$ cat src/rtl/uart_rx_fifo_if.sv
// Bus bundle between the UART receive buffer and its neighbours: receiver-side byte strobe,
// host-side pop/flush/overrun-clear and status. Optional threshold signals exist under UART_RXF_LEVEL_IRQ_EN.
interface uart_rx_fifo_if #(
    parameter int ADDR_W = 4
);
    // Pop handshake: RdData is valid whenever Empty=0; RdEn=1 with Empty=0 consumes the head on the next edge.
    logic              RxDone;
    logic [7:0]        RxData;
    logic              RdEn;
    logic              Flush;
    logic              OvrClr;
    logic [7:0]        RdData;
    logic              Empty;
    logic              Full;
    logic [ADDR_W:0]   Level;
    logic              Overrun;
`ifdef UART_RXF_LEVEL_IRQ_EN
    logic [ADDR_W:0]   Thresh;
    logic              LevelIrq;

    modport master (
        output RxDone, RxData, RdEn, Flush, OvrClr, Thresh,
        input  RdData, Empty, Full, Level, Overrun, LevelIrq
    );
    modport slave (
        input  RxDone, RxData, RdEn, Flush, OvrClr, Thresh,
        output RdData, Empty, Full, Level, Overrun, LevelIrq
    );
`else
    modport master (
        output RxDone, RxData, RdEn, Flush, OvrClr,
        input  RdData, Empty, Full, Level, Overrun
    );
    modport slave (
        input  RxDone, RxData, RdEn, Flush, OvrClr,
        output RdData, Empty, Full, Level, Overrun
    );
`endif
endinterface

$ cat src/rtl/uart_rx_fifo.sv
// UART receive buffer: synchronises RxDone into Clk, stores each byte in a first-word-fall-through FIFO
// and reports Level/Full/Empty/sticky Overrun. Define UART_RXF_LEVEL_IRQ_EN to add the Thresh/LevelIrq flag.
module uart_rx_fifo #(
    parameter int DEPTH  = 16,
    parameter int ADDR_W = 4
) (
    input  logic         Clk,
    input  logic         Rst_n,
    uart_rx_fifo_if.slave bus
);
    typedef logic [ADDR_W:0] ptr_t;

    logic       s1_q, s1_d;
    logic       s2_q, s2_d;
    logic       s3_q, s3_d;
    ptr_t       wr_ptr_q, wr_ptr_d;
    ptr_t       rd_ptr_q, rd_ptr_d;
    logic       overrun_q, overrun_d;
    logic [7:0] mem_q [DEPTH];

    logic       wr_stb;
    logic       empty;
    logic       full;
    logic       pop;
    logic       wr_en;
    logic       drop;
    ptr_t       level;

    // Flags come only from registered pointers, never from the current inputs.
    assign empty = (wr_ptr_q == rd_ptr_q);
    assign full  = (wr_ptr_q[ADDR_W] != rd_ptr_q[ADDR_W]) &&
                   (wr_ptr_q[ADDR_W-1:0] == rd_ptr_q[ADDR_W-1:0]);
    assign level = wr_ptr_q - rd_ptr_q;

    // RxDone lives in the Tick domain; s3 turns the synchronised level into one pulse per byte.
    assign wr_stb = s2_q & ~s3_q;
    assign pop    = bus.RdEn & ~empty;
    assign wr_en  = wr_stb & (~full | pop) & ~bus.Flush;
    assign drop   = wr_stb & full & ~pop & ~bus.Flush;

    always_comb begin
        s1_d      = bus.RxDone;
        s2_d      = s1_q;
        s3_d      = s2_q;
        wr_ptr_d  = wr_ptr_q;
        rd_ptr_d  = rd_ptr_q;
        overrun_d = overrun_q;
        if (bus.Flush) begin
            wr_ptr_d = '0;
            rd_ptr_d = '0;
        end else begin
            if (wr_en) wr_ptr_d = wr_ptr_q + ptr_t'(1);
            if (pop)   rd_ptr_d = rd_ptr_q + ptr_t'(1);
        end
        if (drop) begin
            overrun_d = 1'b1;
        end else if (bus.OvrClr) begin
            overrun_d = 1'b0;
        end
    end

    always_ff @(posedge Clk or negedge Rst_n) begin
        if (!Rst_n) begin
            s1_q      <= 1'b0;
            s2_q      <= 1'b0;
            s3_q      <= 1'b0;
            wr_ptr_q  <= '0;
            rd_ptr_q  <= '0;
            overrun_q <= 1'b0;
        end else begin
            s1_q      <= s1_d;
            s2_q      <= s2_d;
            s3_q      <= s3_d;
            wr_ptr_q  <= wr_ptr_d;
            rd_ptr_q  <= rd_ptr_d;
            overrun_q <= overrun_d;
        end
    end

    // Storage is deliberately left out of reset.
    always_ff @(posedge Clk) begin
        if (wr_en) mem_q[wr_ptr_q[ADDR_W-1:0]] <= bus.RxData;
    end

    assign bus.RdData  = mem_q[rd_ptr_q[ADDR_W-1:0]];
    assign bus.Empty   = empty;
    assign bus.Full    = full;
    assign bus.Level   = level;
    assign bus.Overrun = overrun_q;

`ifdef UART_RXF_LEVEL_IRQ_EN
    logic level_irq_q, level_irq_d;

    // Compares the registered Level, so the flag trails Level by one cycle.
    always_comb begin
        level_irq_d = (bus.Thresh != '0) && (level >= bus.Thresh);
    end

    always_ff @(posedge Clk or negedge Rst_n) begin
        if (!Rst_n) level_irq_q <= 1'b0;
        else        level_irq_q <= level_irq_d;
    end

    assign bus.LevelIrq = level_irq_q;
`endif
endmodule
$ cat src/flat_wrapper.sv
// flat-port wrapper written by rule: the top's interface ports become plain ports
module uart_rx_fifo_flat 
#(
    parameter int DEPTH  = 16,
    parameter int ADDR_W = 4
)
  (Clk, Rst_n, bus_RxDone, bus_RxData, bus_RdEn, bus_Flush, bus_OvrClr, bus_RdData, bus_Empty, bus_Full, bus_Level, bus_Overrun);
  uart_rx_fifo_if #(.ADDR_W(ADDR_W)) bus_i ();
  input  logic Clk;
  input  logic Rst_n;
  input wire logic [$bits(bus_i.RxDone)-1:0] bus_RxDone;
  input wire logic [$bits(bus_i.RxData)-1:0] bus_RxData;
  input wire logic [$bits(bus_i.RdEn)-1:0] bus_RdEn;
  input wire logic [$bits(bus_i.Flush)-1:0] bus_Flush;
  input wire logic [$bits(bus_i.OvrClr)-1:0] bus_OvrClr;
  output wire logic [$bits(bus_i.RdData)-1:0] bus_RdData;
  output wire logic [$bits(bus_i.Empty)-1:0] bus_Empty;
  output wire logic [$bits(bus_i.Full)-1:0] bus_Full;
  output wire logic [$bits(bus_i.Level)-1:0] bus_Level;
  output wire logic [$bits(bus_i.Overrun)-1:0] bus_Overrun;
  assign bus_i.RxDone = bus_RxDone;
  assign bus_i.RxData = bus_RxData;
  assign bus_i.RdEn = bus_RdEn;
  assign bus_i.Flush = bus_Flush;
  assign bus_i.OvrClr = bus_OvrClr;
  assign bus_RdData = bus_i.RdData;
  assign bus_Empty = bus_i.Empty;
  assign bus_Full = bus_i.Full;
  assign bus_Level = bus_i.Level;
  assign bus_Overrun = bus_i.Overrun;
  uart_rx_fifo #(.DEPTH(DEPTH), .ADDR_W(ADDR_W)) u_core (.Clk(Clk), .Rst_n(Rst_n), .bus(bus_i));
endmodule
$ cat config.mk
export PLATFORM = asap7
export DESIGN_NAME = uart_rx_fifo_flat
export DESIGN_NICKNAME = d
export VERILOG_FILES = /design/src/rtl/uart_rx_fifo_if.sv /design/src/rtl/uart_rx_fifo.sv /design/src/flat_wrapper.sv
export SDC_FILE = /design/constraint.sdc
export NUM_CORES = 1
export LEC_CHECK = 0
export ABC_CLOCK_PERIOD_IN_PS = 290
export BUFFER_PORTS_ARGS = -buffer_cell BUFx2_ASAP7_75t_R
export CORE_AREA = 1 1 21.9 22.1
export CORNER = TC
export DETAILED_ROUTE_END_ITERATION = 8
export DIE_AREA = 0 0 22.9 23.1
export HOLD_SLACK_MARGIN = 15.0
export PLACE_DENSITY = 0.52
export SLEW_MARGIN = 10
export SYNTH_ARGS = -nofsm -noshare
export SYNTH_HDL_FRONTEND = slang
export SYNTH_SLANG_ARGS = --single-unit
$ cat constraint.sdc
# times in ps, capacitances in fF
create_clock -name Clk -period 290 [get_ports Clk]
set_input_delay 14.5 -clock Clk [delete_from_list [all_inputs] [get_ports Clk]]
set_output_delay 14.5 -clock Clk [all_outputs]
set_load 1 [all_outputs]
==> results of run 1 <==
## how the worst min path moves through the flow
stage / cells after the start / slack (ps) / to
floorplan: 0 / -7 / u_core.bus.Overrun
global placement: 1 / 23 / u_core.s1_q
detailed placement: 1 / 23 / u_core.s1_q
CTS: 5 / 16 / u_core.mem_q[15][7]
global route: 5 / 16 / u_core.mem_q[15][7]
finish: 5 / 17 / u_core.mem_q[15][7]
## worst min-delay path: stages
cell and delay [ps]:
BUFx2 13, BUFx2 16, BUFx2 20, OR3x1 17
OA21x2 17
## cell type report
type                       count  area share, %
sequential                   142           32.5
tap                          154           3.42
timing repair buffer         176           13.9
clock buffer                  29           3.80
clock inverter                 2          0.133
tie                           14          0.466
inverter                      90           3.08
multi-input combinational    508           42.8
## placed cells by master (no fill, tap or decap), drive strengths merged
master     synthesis  layout
AND5               1       1
AND3              34      34
FA                 2       2
OA21             110     110
NOR2               3       3
NAND2            170     171
AO211              2       2
OAI22              1       1
OR2                3       3
AND4               2       2
DFFASRHQN         14      14
NOR3               1       1
MAJ                2       2
XNOR2              8       8
OA33               8       8
OR4               14      14
NAND3              1       1
OR5                9       9
AO21              38      38
OAI21              1       1
AND2               7       8
AOI21              2       2
INV               90      92
OA211             65      65
DFFHQN           128     128
BUF               69     205
XOR2               4       4
OR3               18      18
TIEHI              1      14
## power breakdown
part | leakage [nW] | switching [mW] | total (mW) | internal (mW)
combinational | 97.5 | 0.131 | 0.325 | 0.194
sequential | 30.7 | 0.0434 | 0.654 | 0.611
clock | 7.35 | 0.229 | 0.572 | 0.343
total | 136 | 0.403 | 1.55 | 1.15
## state kept, by name (all words and copies together), names as in the netlist
signal and flops:
u_core.bus.Overrun 1, u_core.mem_q 128, u_core.rd_ptr_q 5, u_core.s1_q 1, u_core.s2_q 1, u_core.s3_q 1
u_core.wr_ptr_q 5
## metal layers
layer  share of wire, %  global-route usage, %  vias up
M4                  6.8                   1.41       34
M1                    -                      -     2972
M5                  1.4                   1.32        0
M2                   44                   16.1     4454
M7                    0                      0        -
M3                   48                   11.4      360
M6                    0                      0        0
## per-stage QoR
step	instance area [µm²]	hold WS, ps
6_report	131	17.1
5_1_grt	131	15.7
2_1_floorplan	105	-6.66
4_1_cts	125	15.6
3_3_place_gp	111	23.3
3_5_place_dp	111	23.1
## kinds of logic (layout without fill, tap and decap cells)
kind of cell	count (synthesis)	count (layout)	synth area share [%]
simple gates	263	265	23.2
compound gates	227	227	23.6
buf+inv	159	297	9.48
flops	142	142	41.2
xor+xnor	12	12	1.92
fa+ha+maj	4	4	0.648
other cells	1	14	0.0423
## synth_stat cells, drive strengths merged
master	number	share of area, %
TIEHI	1	0.042
OA33	8	1.1
NOR3	1	0.15
OA21	110	11
OA211	65	7.3
NAND3	1	0.15
XNOR2	8	1.3
BUF	69	5.7
AND2	7	0.59
AOI21	2	0.23
AND4	2	0.20
AO211	2	0.45
FA	2	0.39
INV	90	3.8
OAI22	1	0.14
AND5	1	0.28
XOR2	4	0.62
DFFASRHQN	14	5.1
OR4	14	1.4
NAND2	170	14
DFFHQN	128	36
OAI21	1	0.11
AO21	38	3.3
OR2	3	0.25
MAJ	2	0.25
OR5	9	1.0
OR3	18	1.5
AND3	34	2.9
NOR2	3	0.25
## what timing repair did
item	in CTS	in global routing
pin swaps	28	14
endpoints found under the setup margin	127	153
resized for setup	81	88
endpoints found under the hold margin	153	0
hold buffers	55	0
setup buffers	13	6
gates cloned	11	5
==> flow_metrics.tcl, run 1 <==
set metrics [dict create \
    max_freq_mhz 2770 \
    dp_worst_setup_slack_ps -21.8 \
    multi_input_area_um2 56.2 \
    relSlewSlack_pct 75.5 \
    crit_path_top_delay_cell "DFFASRHQNx1" \
    gp_congestion 0.555 \
    die_w_um 22.9 \
    setup_viol 152 \
    synth_seq_cells 142 \
    dr.pass1.iters 4 \
    setup_slack_ps -71.0 \
    violations "setup timing" \
    synth_warnings 1 \
    drt_iter0_drc 155 \
    fin_total_pwr_mw 1.55 \
    worst_pin_slew_ps 78.5 \
    cts_sinks 142 \
    m2_length_mm 1.21 \
    nFillCells 1944 \
    vdd_ir_drop_max_mv 3.95 \
    io_pins 30 \
    postRouteAntennaNets 0 \
    ff2ff_path_depth 11 \
    finClkSkew_ps 5.00 \
    r2r_setup_slack_ps -47 \
    ctsRootBufferMaster "BUFx4" \
    finalHoldViolCount 0 \
    antenna_cells 0 \
    period_minus_slack_ps 361 \
    p_leak_nw 136 \
    coreArea_um2 433 \
    hold_class "input pin to flop" \
    critical_path_class "flop to output pin" \
    routedWlPerCell_um 2.47 \
    synthToLayoutAreaGrowth_pct 26.9 \
    ys_seq_area_share_pct 41.2 \
    wl_mm 2.75 \
    finish.utilization_pct 30.3 \
    worstReg2RegStart "u_core.rd_ptr_q[1]" \
    viasPerCell 7.01 \
    cp.depth 7 \
    end_kind "output pin" \
    status "finished, violations left" \
    ys_types 36 \
    clk_pin_slew_ps 15 \
    nets 965 \
    portBuffers 29 \
    synth.cell_area_um2 103 \
    finalCritPeriodShare_pct 124 \
    drv_slew 0 \
    clockBufferDepth 2 \
    worstSetupStartpointType "flop" \
    drv_cap 0 \
    num_rows 77 \
    grt_pass1_wl_mm 4.01 \
    tritoncts "built" \
    crit_required_ps 276 \
    crit_chain "BUFx6f > BUFx12f > NAND2x1 > OA211x2 > OR4x1 > AND3x1 > BUFx2" \
    fin_cells 1115 \
    crit_buf_inv 3 \
    track_usage_pct 6.20 \
    min_from "bus_RxData[7]" \
    slowest_delay_ps 64 \
    cts_buffers 17 \
    syn_inst 808 \
    dr_wl_m4_um 188 \
    startpoint "u_core.rd_ptr_q[0]" \
    htreeDepth 4 \
    place_hpwl_mm 1.59 \
    vias 7820 \
    place_inst 994 \
    grt_start_max_net_pins 26 \
    syn_avg_cell_area_um2 0.128 \
    critPathTopFamily "simple AND/OR/NAND/NOR gates" \
    drive_gt1_share_pct 53.7 \
    wl_m3_mm 1.31 \
    power_density_nw_per_um2 11800 \
    grt_pass1_vias 6827 \
    worst_ep_arrival_time_ps 346 \
    finalSetupTns_ps -5764 \
    cp_max_fo 19 \
    start_util_pct 23.9 \
    clk_latency_ps 85 \
    fp.dieArea_um2 529 \
    seqCellArea_um2 42.6 \
    die_h_um 23.1 \
    drc 0 \
    critPathCapture "bus_RdData[0]" \
    gr-total-overflow 0 \
    rsz0062_at_grt "true" \
    rr_endpoint "u_core.mem_q[5][5]" \
]
(Power assumes the default switching activity.)
==> run 2, diff against run 1 <==
--- a/config.mk
+++ b/config.mk
@@ -11,6 +11,7 @@
 export CORNER = TC
 export DETAILED_ROUTE_END_ITERATION = 8
 export DIE_AREA = 0 0 22.9 23.1
+export GPL_TIMING_DRIVEN = 0
 export HOLD_SLACK_MARGIN = 15.0
 export PLACE_DENSITY = 0.52
 export SLEW_MARGIN = 10
==> run 2 against run 1 <==
Effect of this change:
- the run still ends with setup timing unresolved
- non-clock buffer count up 40
- clock skew up 1.2 ps
- worst setup slack worse by 12 ps
- register-to-register slack worse by 5 ps
- cell count up 3.5%
- total power up 5.1%
- critical endpoint is now bus_Level[4]
- largest cell class unchanged
- highest routed layer unchanged
==> flow_metrics.tcl, run 2 (synthesis results as in run 1) <==
set metrics [dict create \
    status "finished, violations left" \
    violations "setup timing" \
    setup_slack_ps -82.9 \
    routedWlPerCell_um 2.46 \
    slowest_delay_ps 65 \
    setup_viol 153 \
    nets 1004 \
    viasPerCell 6.94 \
    clk_latency_ps 86 \
    cp_max_fo 2 \
    grt_pass1_vias 7100 \
    r2r_setup_slack_ps -52 \
    ctsRootBufferMaster "BUFx4" \
    drv_slew 0 \
    gp_congestion 0.581 \
    finalCritPeriodShare_pct 129 \
    crit_required_ps 276 \
    clk_pin_slew_ps 16 \
    rsz0062_at_grt "true" \
    crit_path_top_delay_cell "DFFASRHQNx1" \
    drv_cap 0 \
    num_rows 77 \
    worstSetupStartpointType "flop" \
    relSlewSlack_pct 74.0 \
    holdPathEnd "u_core.mem_q[10][2]" \
    fp.dieArea_um2 529 \
    rr_endpoint "u_core.mem_q[5][6]" \
    start_util_pct 23.9 \
    max_freq_mhz 2680 \
    clockBufferDepth 2 \
    vias 8005 \
    drc 0 \
    place_inst 1003 \
    antenna_cells 0 \
    fin_cells 1154 \
    coreArea_um2 433 \
    track_usage_pct 6.46 \
    io_pins 30 \
    nFillCells 1994 \
    hold_class "input pin to flop" \
    postRouteAntennaNets 0 \
    dr.pass1.iters 5 \
    p_leak_nw 159 \
    worst_ep_arrival_time_ps 358 \
    critical_path_class "flop to output pin" \
    vdd_ir_drop_max_mv 3.55 \
    drive_gt1_share_pct 55.1 \
    portBuffers 28 \
    min_from "bus_RxData[2]" \
    wl_mm 2.84 \
    grt_start_max_net_pins 17 \
    power_density_nw_per_um2 11700 \
    end_kind "output pin" \
    cts_sinks 142 \
    cts_buffers 17 \
    gr-total-overflow 0 \
    finalHoldViolCount 0 \
    tritoncts "built" \
    finClkSkew_ps 6.21 \
    die_w_um 22.9 \
    grt_pass1_wl_mm 4.18 \
    largest_reg_flops 128 \
    ff2ff_path_depth 10 \
    place_hpwl_mm 1.85 \
    period_minus_slack_ps 373 \
    crit_chain "BUFx6f > INVx3 > BUFx6f > AND2x4 > FAx1 > MAJx2 > MAJx2 > XNOR2x2 > BUFx3" \
    layout_common_cells "128 x DFFHQNx1, 110 x OA21x2, 96 x BUFx2" \
    synthToLayoutAreaGrowth_pct 35.1 \
    worstReg2RegStart "u_core.rd_ptr_q[1]" \
    htreeDepth 4 \
    fin_total_pwr_mw 1.63 \
    die_h_um 23.1 \
    finish.utilization_pct 32.3 \
    drt_iter0_drc 129 \
    worstHoldPathCells 5 \
    layout_commonest_cell "DFFHQNx1" \
    worst_pin_slew_ps 83.2 \
]
[run 2: cell types whose count changed in the layout (fill, tap and decap cells not counted), sizes merged]
| cell | before | now |
|---|---|---|
| NAND2 | 171 | 170 |
| BUF | 205 | 246 |
| INV | 92 | 91 |
[run 2: critical path: cells and delay by family, from the launching register on]
| family | cells | cell delay [ps] |
|---|---|---|
| buf+inv | 4 | 66 |
| xor+xnor | 1 | 34 |
| simple gates | 1 | 19 |
| fa+ha+maj | 3 | 86 |
| flops | 1 | 65 |
[run 2: what timing repair did]
action / CTS / global route
hold endpoints to repair: 139 / 0
setup buffers: 42 / 15
pin swaps: 7 / 12
cloned: 15 / 1
hold buffers: 50 / 0
gates resized for setup: 161 / 74
setup endpoints to repair: 149 / 152
[run 2: power by group]
part	leakage, nW	switching [mW]	internal (mW)	total (mW)
combinational	120	0.141	0.203	0.344
sequential	30.7	0.0455	0.610	0.656
clock	8.43	0.230	0.400	0.630
total	159	0.416	1.21	1.63
[run 2: worst max path at each step]
stage	startpoint	endpoint	slack (ps)	depth (start not counted)
after CTS	u_core.rd_ptr_q[0]	bus_Level[4]	-94	9
after detailed placement	u_core.rd_ptr_q[2]	u_core.mem_q[5][7]	-60	7
after global routing	u_core.rd_ptr_q[0]	bus_Level[3]	-98	9
after global placement	u_core.rd_ptr_q[2]	u_core.mem_q[5][7]	-59	7
after floorplan	u_core.rd_ptr_q[2]	u_core.mem_q[5][0]	-25	7
final	u_core.rd_ptr_q[0]	bus_Level[4]	-83	9
[run 2: routing by layer]
layer | vias up | wire length (µm) | GRT usage [%]
M7 | - | 0 | 0
M6 | 0 | 0 | 0
M5 | 0 | 50 | 1.49
M4 | 43 | 159 | 1.19
M3 | 327 | 1380 | 12.6
M2 | 4584 | 1250 | 16.0
M1 | 3051 | - | -
[run 2: through the flow]
step                hold slack [ps]  instance area (µm²)  setup slack (ps)  setup TNS, ps
finish                         19.0                  140             -82.9          -6154
detailed placement             23.0                  112             -59.7          -4804
global route                   16.3                  140             -97.6          -7048
floorplan                     -6.66                  105             -24.8           -658
global placement               22.8                  112             -58.7          -4650
CTS                            16.0                  134             -93.6          -3209
[run 2: layout make-up]
class / count / area, µm² / area share [%]
inverter: 90 / 3.97 / 2.84
buffer: 69 / 9.52 / 6.81
sequential: 142 / 42.6 / 30.5
tap: 154 / 4.49 / 3.21
timing repair buffer: 147 / 16.5 / 11.8
clock inverter: 1 / 0.0729 / 0.0522
clock buffer: 30 / 5.69 / 4.07
multi-input combinational: 507 / 56.3 / 40.3
tie: 14 / 0.612 / 0.438
==> run 3, diff against run 2 <==
--- a/config.mk
+++ b/config.mk
@@ -5,14 +5,14 @@
 export SDC_FILE = /design/constraint.sdc
 export NUM_CORES = 1
 export LEC_CHECK = 0
+export ABC_AREA = 1
 export ABC_CLOCK_PERIOD_IN_PS = 290
 export BUFFER_PORTS_ARGS = -buffer_cell BUFx2_ASAP7_75t_R
-export CORE_AREA = 1 1 21.9 22.1
+export CORE_AREA = 1 1 24.3 24.5
 export CORNER = TC
 export DETAILED_ROUTE_END_ITERATION = 8
-export DIE_AREA = 0 0 22.9 23.1
+export DIE_AREA = 0 0 25.3 25.5
 export GPL_TIMING_DRIVEN = 0
-export HOLD_SLACK_MARGIN = 15.0
 export PLACE_DENSITY = 0.52
 export SLEW_MARGIN = 10
 export SYNTH_ARGS = -nofsm -noshare
==> run 3 against run 2 <==
Effect of this change:
- the run still ends with setup timing unresolved
- sequential power fell by 5.5%
- global-route usage rose by 0.68 points
- combinational power rose by 6.1%
- total power rose by 12%
- critical path type unchanged
- highest routed layer unchanged
==> flow_metrics.tcl, run 3 <==
set metrics [dict create \
    status "finished, violations left" \
    violations "setup timing" \
    crit_path_top_delay_cell "DFFASRHQNx1" \
    start_util_pct 23.8 \
    coreArea_um2 540 \
    pwr-share-comb_pct 20.0 \
    synthToLayoutAreaGrowth_pct 23.8 \
    htreeDepth 4 \
    grt_pass1_vias 8422 \
    place_inst 1228 \
    gp_congestion 0.588 \
    vias 9580 \
    slowest_delay_ps 58 \
    ys_types 30 \
    power_density_nw_per_um2 11400 \
    nets 1194 \
    crit_required_ps 276 \
    sw_frac_of_total_pct 26.7 \
    dp_worst_setup_slack_ps -70.6 \
    setup_slack_ps -87.9 \
    setup_viol 151 \
    period_minus_slack_ps 378 \
    rsz0062_at_grt "true" \
    antenna_cells 0 \
    cts_buffers 17 \
    grt_start_max_net_pins 17 \
    synth-async-reset-ratio_pct 9.86 \
    yosysMostFrequentCell "AO21x1" \
    drive_gt1_share_pct 25.8 \
    io_pins 30 \
    clockBufferDepth 2 \
    worst_ep_arrival_time_ps 363 \
    viasPerCell 7.03 \
    synth_warnings 1 \
    p_sw_mw 0.486 \
    clk_latency_ps 79 \
    grt_pass1_wl_mm 5.38 \
    fin_total_pwr_mw 1.82 \
    ys.flop_type "DFFHQNx1" \
    whs_ps 4.95 \
    cts_sinks 142 \
    min_from "bus_RxData[4]" \
    fin_cells 1362 \
    crit_top_cell "AO21x1" \
    routedWlPerCell_um 2.78 \
    clk_pin_slew_ps 12 \
    critPathTopFamily "compound AO/OA/AOI/OAI gates" \
    finalCritPeriodShare_pct 130 \
    hold_class "input pin to flop" \
    critical_path_class "flop to output pin" \
    die_w_um 25.3 \
    power_frac_clock_pct 45.9 \
    place_hpwl_mm 2.43 \
    p_int_mw 1.33 \
    postRouteAntennaNets 0 \
    yosysTopAreaCell "DFFHQNx1" \
    die_h_um 25.5 \
    startpoint "u_core.rd_ptr_q[0]" \
    finClkSkew_ps 5.83 \
    largest_reg_flops 128 \
    finalHoldViolCount 0 \
    dr.pass1.iters 4 \
    cp_max_fo 10 \
    crit_buf_inv 5 \
    fp.dieArea_um2 645 \
    end_kind "output pin" \
    p_leak_nw 162 \
    crit_chain "BUFx6f > INVx1 > BUFx6f > BUFx6f > AO21x1 > AO21x1 > AO21x1 > AO21x1 > OAI21x1 > BUFx3" \
    num_rows 86 \
    portBuffers 20 \
    synthTopCellsByCount "163 x AO21x1, 147 x INVx1, 140 x OAI21x1" \
    track_usage_pct 7.13 \
    syn_avg_cell_area_um2 0.126 \
    worst_pin_slew_ps 106 \
    synth_seq_cells 142 \
    synth.top_cells.by_area "DFFHQNx1 29%, NAND3x1 15%, OAI21x1 13%, AO21x1 11%, NAND2x1 9.3%" \
    wl_mm 3.79 \
    worstSetupStartpointType "flop" \
    tritoncts "built" \
    drv_slew 0 \
    synth_top_area_share_pct 29.0 \
    ys_seq_area_share_pct 33.2 \
    synth.cell_area_um2 129 \
    syn_inst 1023 \
    drv_cap 0 \
    layout_common_cells "163 x AO21x1, 144 x INVx1, 140 x OAI21x1" \
    p_seq_share_pct 34.0 \
    drt_iter0_drc 132 \
    ctsRootBufferMaster "BUFx8" \
    gr-total-overflow 0 \
    max_freq_mhz 2650 \
    relSlewSlack_pct 66.8 \
    drc 0 \
    layout_commonest_cell "AO21x1" \
    worstReg2RegStart "u_core.rd_ptr_q[2]" \
    vdd_ir_drop_max_mv 4.28 \
]
run 3: cell types whose count changed after synthesis, sizes merged, moves of 14 or more:
cell   change
AND3      -27
OA211     -65
INV       +58
NAND2     -26
OAI21    +139
NAND3    +120
OR3       -16
AO21     +125
OA21     -102
NOR2      +14
OR4       -14
BUF       +27
run 3: layer usage:
| layer | global-route usage, % | vias up | wire, µm |
|---|---|---|---|
| M6 | 0 | 0 | 0 |
| M1 | - | 3574 | - |
| M3 | 13.6 | 491 | 1770 |
| M4 | 1.89 | 38 | 328 |
| M5 | 1.32 | 0 | 51 |
| M2 | 17.9 | 5477 | 1640 |
| M7 | 0 | - | 0 |
run 3: worst paths after layout:
check / endpoint / slack, ps / cells after the start
min in group asynchronous: u_core.s2_q / 16 / 6
worst max register to register: u_core.mem_q[6][1] / -45 / 12
worst max-delay path: bus_RdData[3] / -88 / 10
worst min-delay path: u_core.mem_q[5][4] / 5 / 5
worst min register to register: u_core.s2_q / 48 / 1
max in group asynchronous: u_core.wr_ptr_q[0] / 244 / 6
run 3: through the flow:
step	util, %	cell area [µm²]	setup TNS, ps
floorplan	-	129	-2339
global placement	25.1	136	-8055
detailed placement	25.1	136	-8060
CTS	29.0	157	-4795
global route	29.4	159	-6941
finish	29.4	159	-5685
run 3: tightest hold or removal path: cells and delay by family:
family,cells,cell delay [ps]
buffers and inverters,3,54
AND/OR/NAND/NOR,2,26
run 3: logic make-up after synthesis:
family	count (synthesis)	share of synthesized area, %
and+or+nand+nor	300	28.0
xor gates and xnor gates	12	1.54
adders and majority gates	2	0.318
AOI/OAI and AO/OA	322	25.6
other	1	0.0340
DFF	142	33.2
buffers and inverters	244	11.3
run 3: area by class of cell:
class | instances | area (µm²)
sequential | 142 | 42.6
buffer | 95 | 10.6
fill | 2425 | 381
timing repair buffer | 124 | 13.2
tap | 172 | 5.02
clock inverter | 5 | 0.394
inverter | 148 | 6.56
multi-input combinational | 636 | 72.7
clock buffer | 26 | 7.54
tie | 14 | 0.612
run 3: repair_timing:
item | 4_1_cts | 5_1_grt
setup buffers | 38 | 13
resized for setup | 142 | 23
hold endpoints to repair | 74 | 0
gates cloned | 15 | 1
pin swaps | 48 | 60
hold buffers | 38 | 0
setup endpoints to repair | 150 | 151
run 3: power by group through the flow:
stage	combinational, mW	sequential [mW]	clock, mW
final	0.365	0.620	0.836
after global routing	0.381	0.621	0.862
after CTS	0.364	0.620	0.839
after detailed placement	0.304	0.635	0
after global placement	0.302	0.635	0
after floorplan	0.234	0.633	0
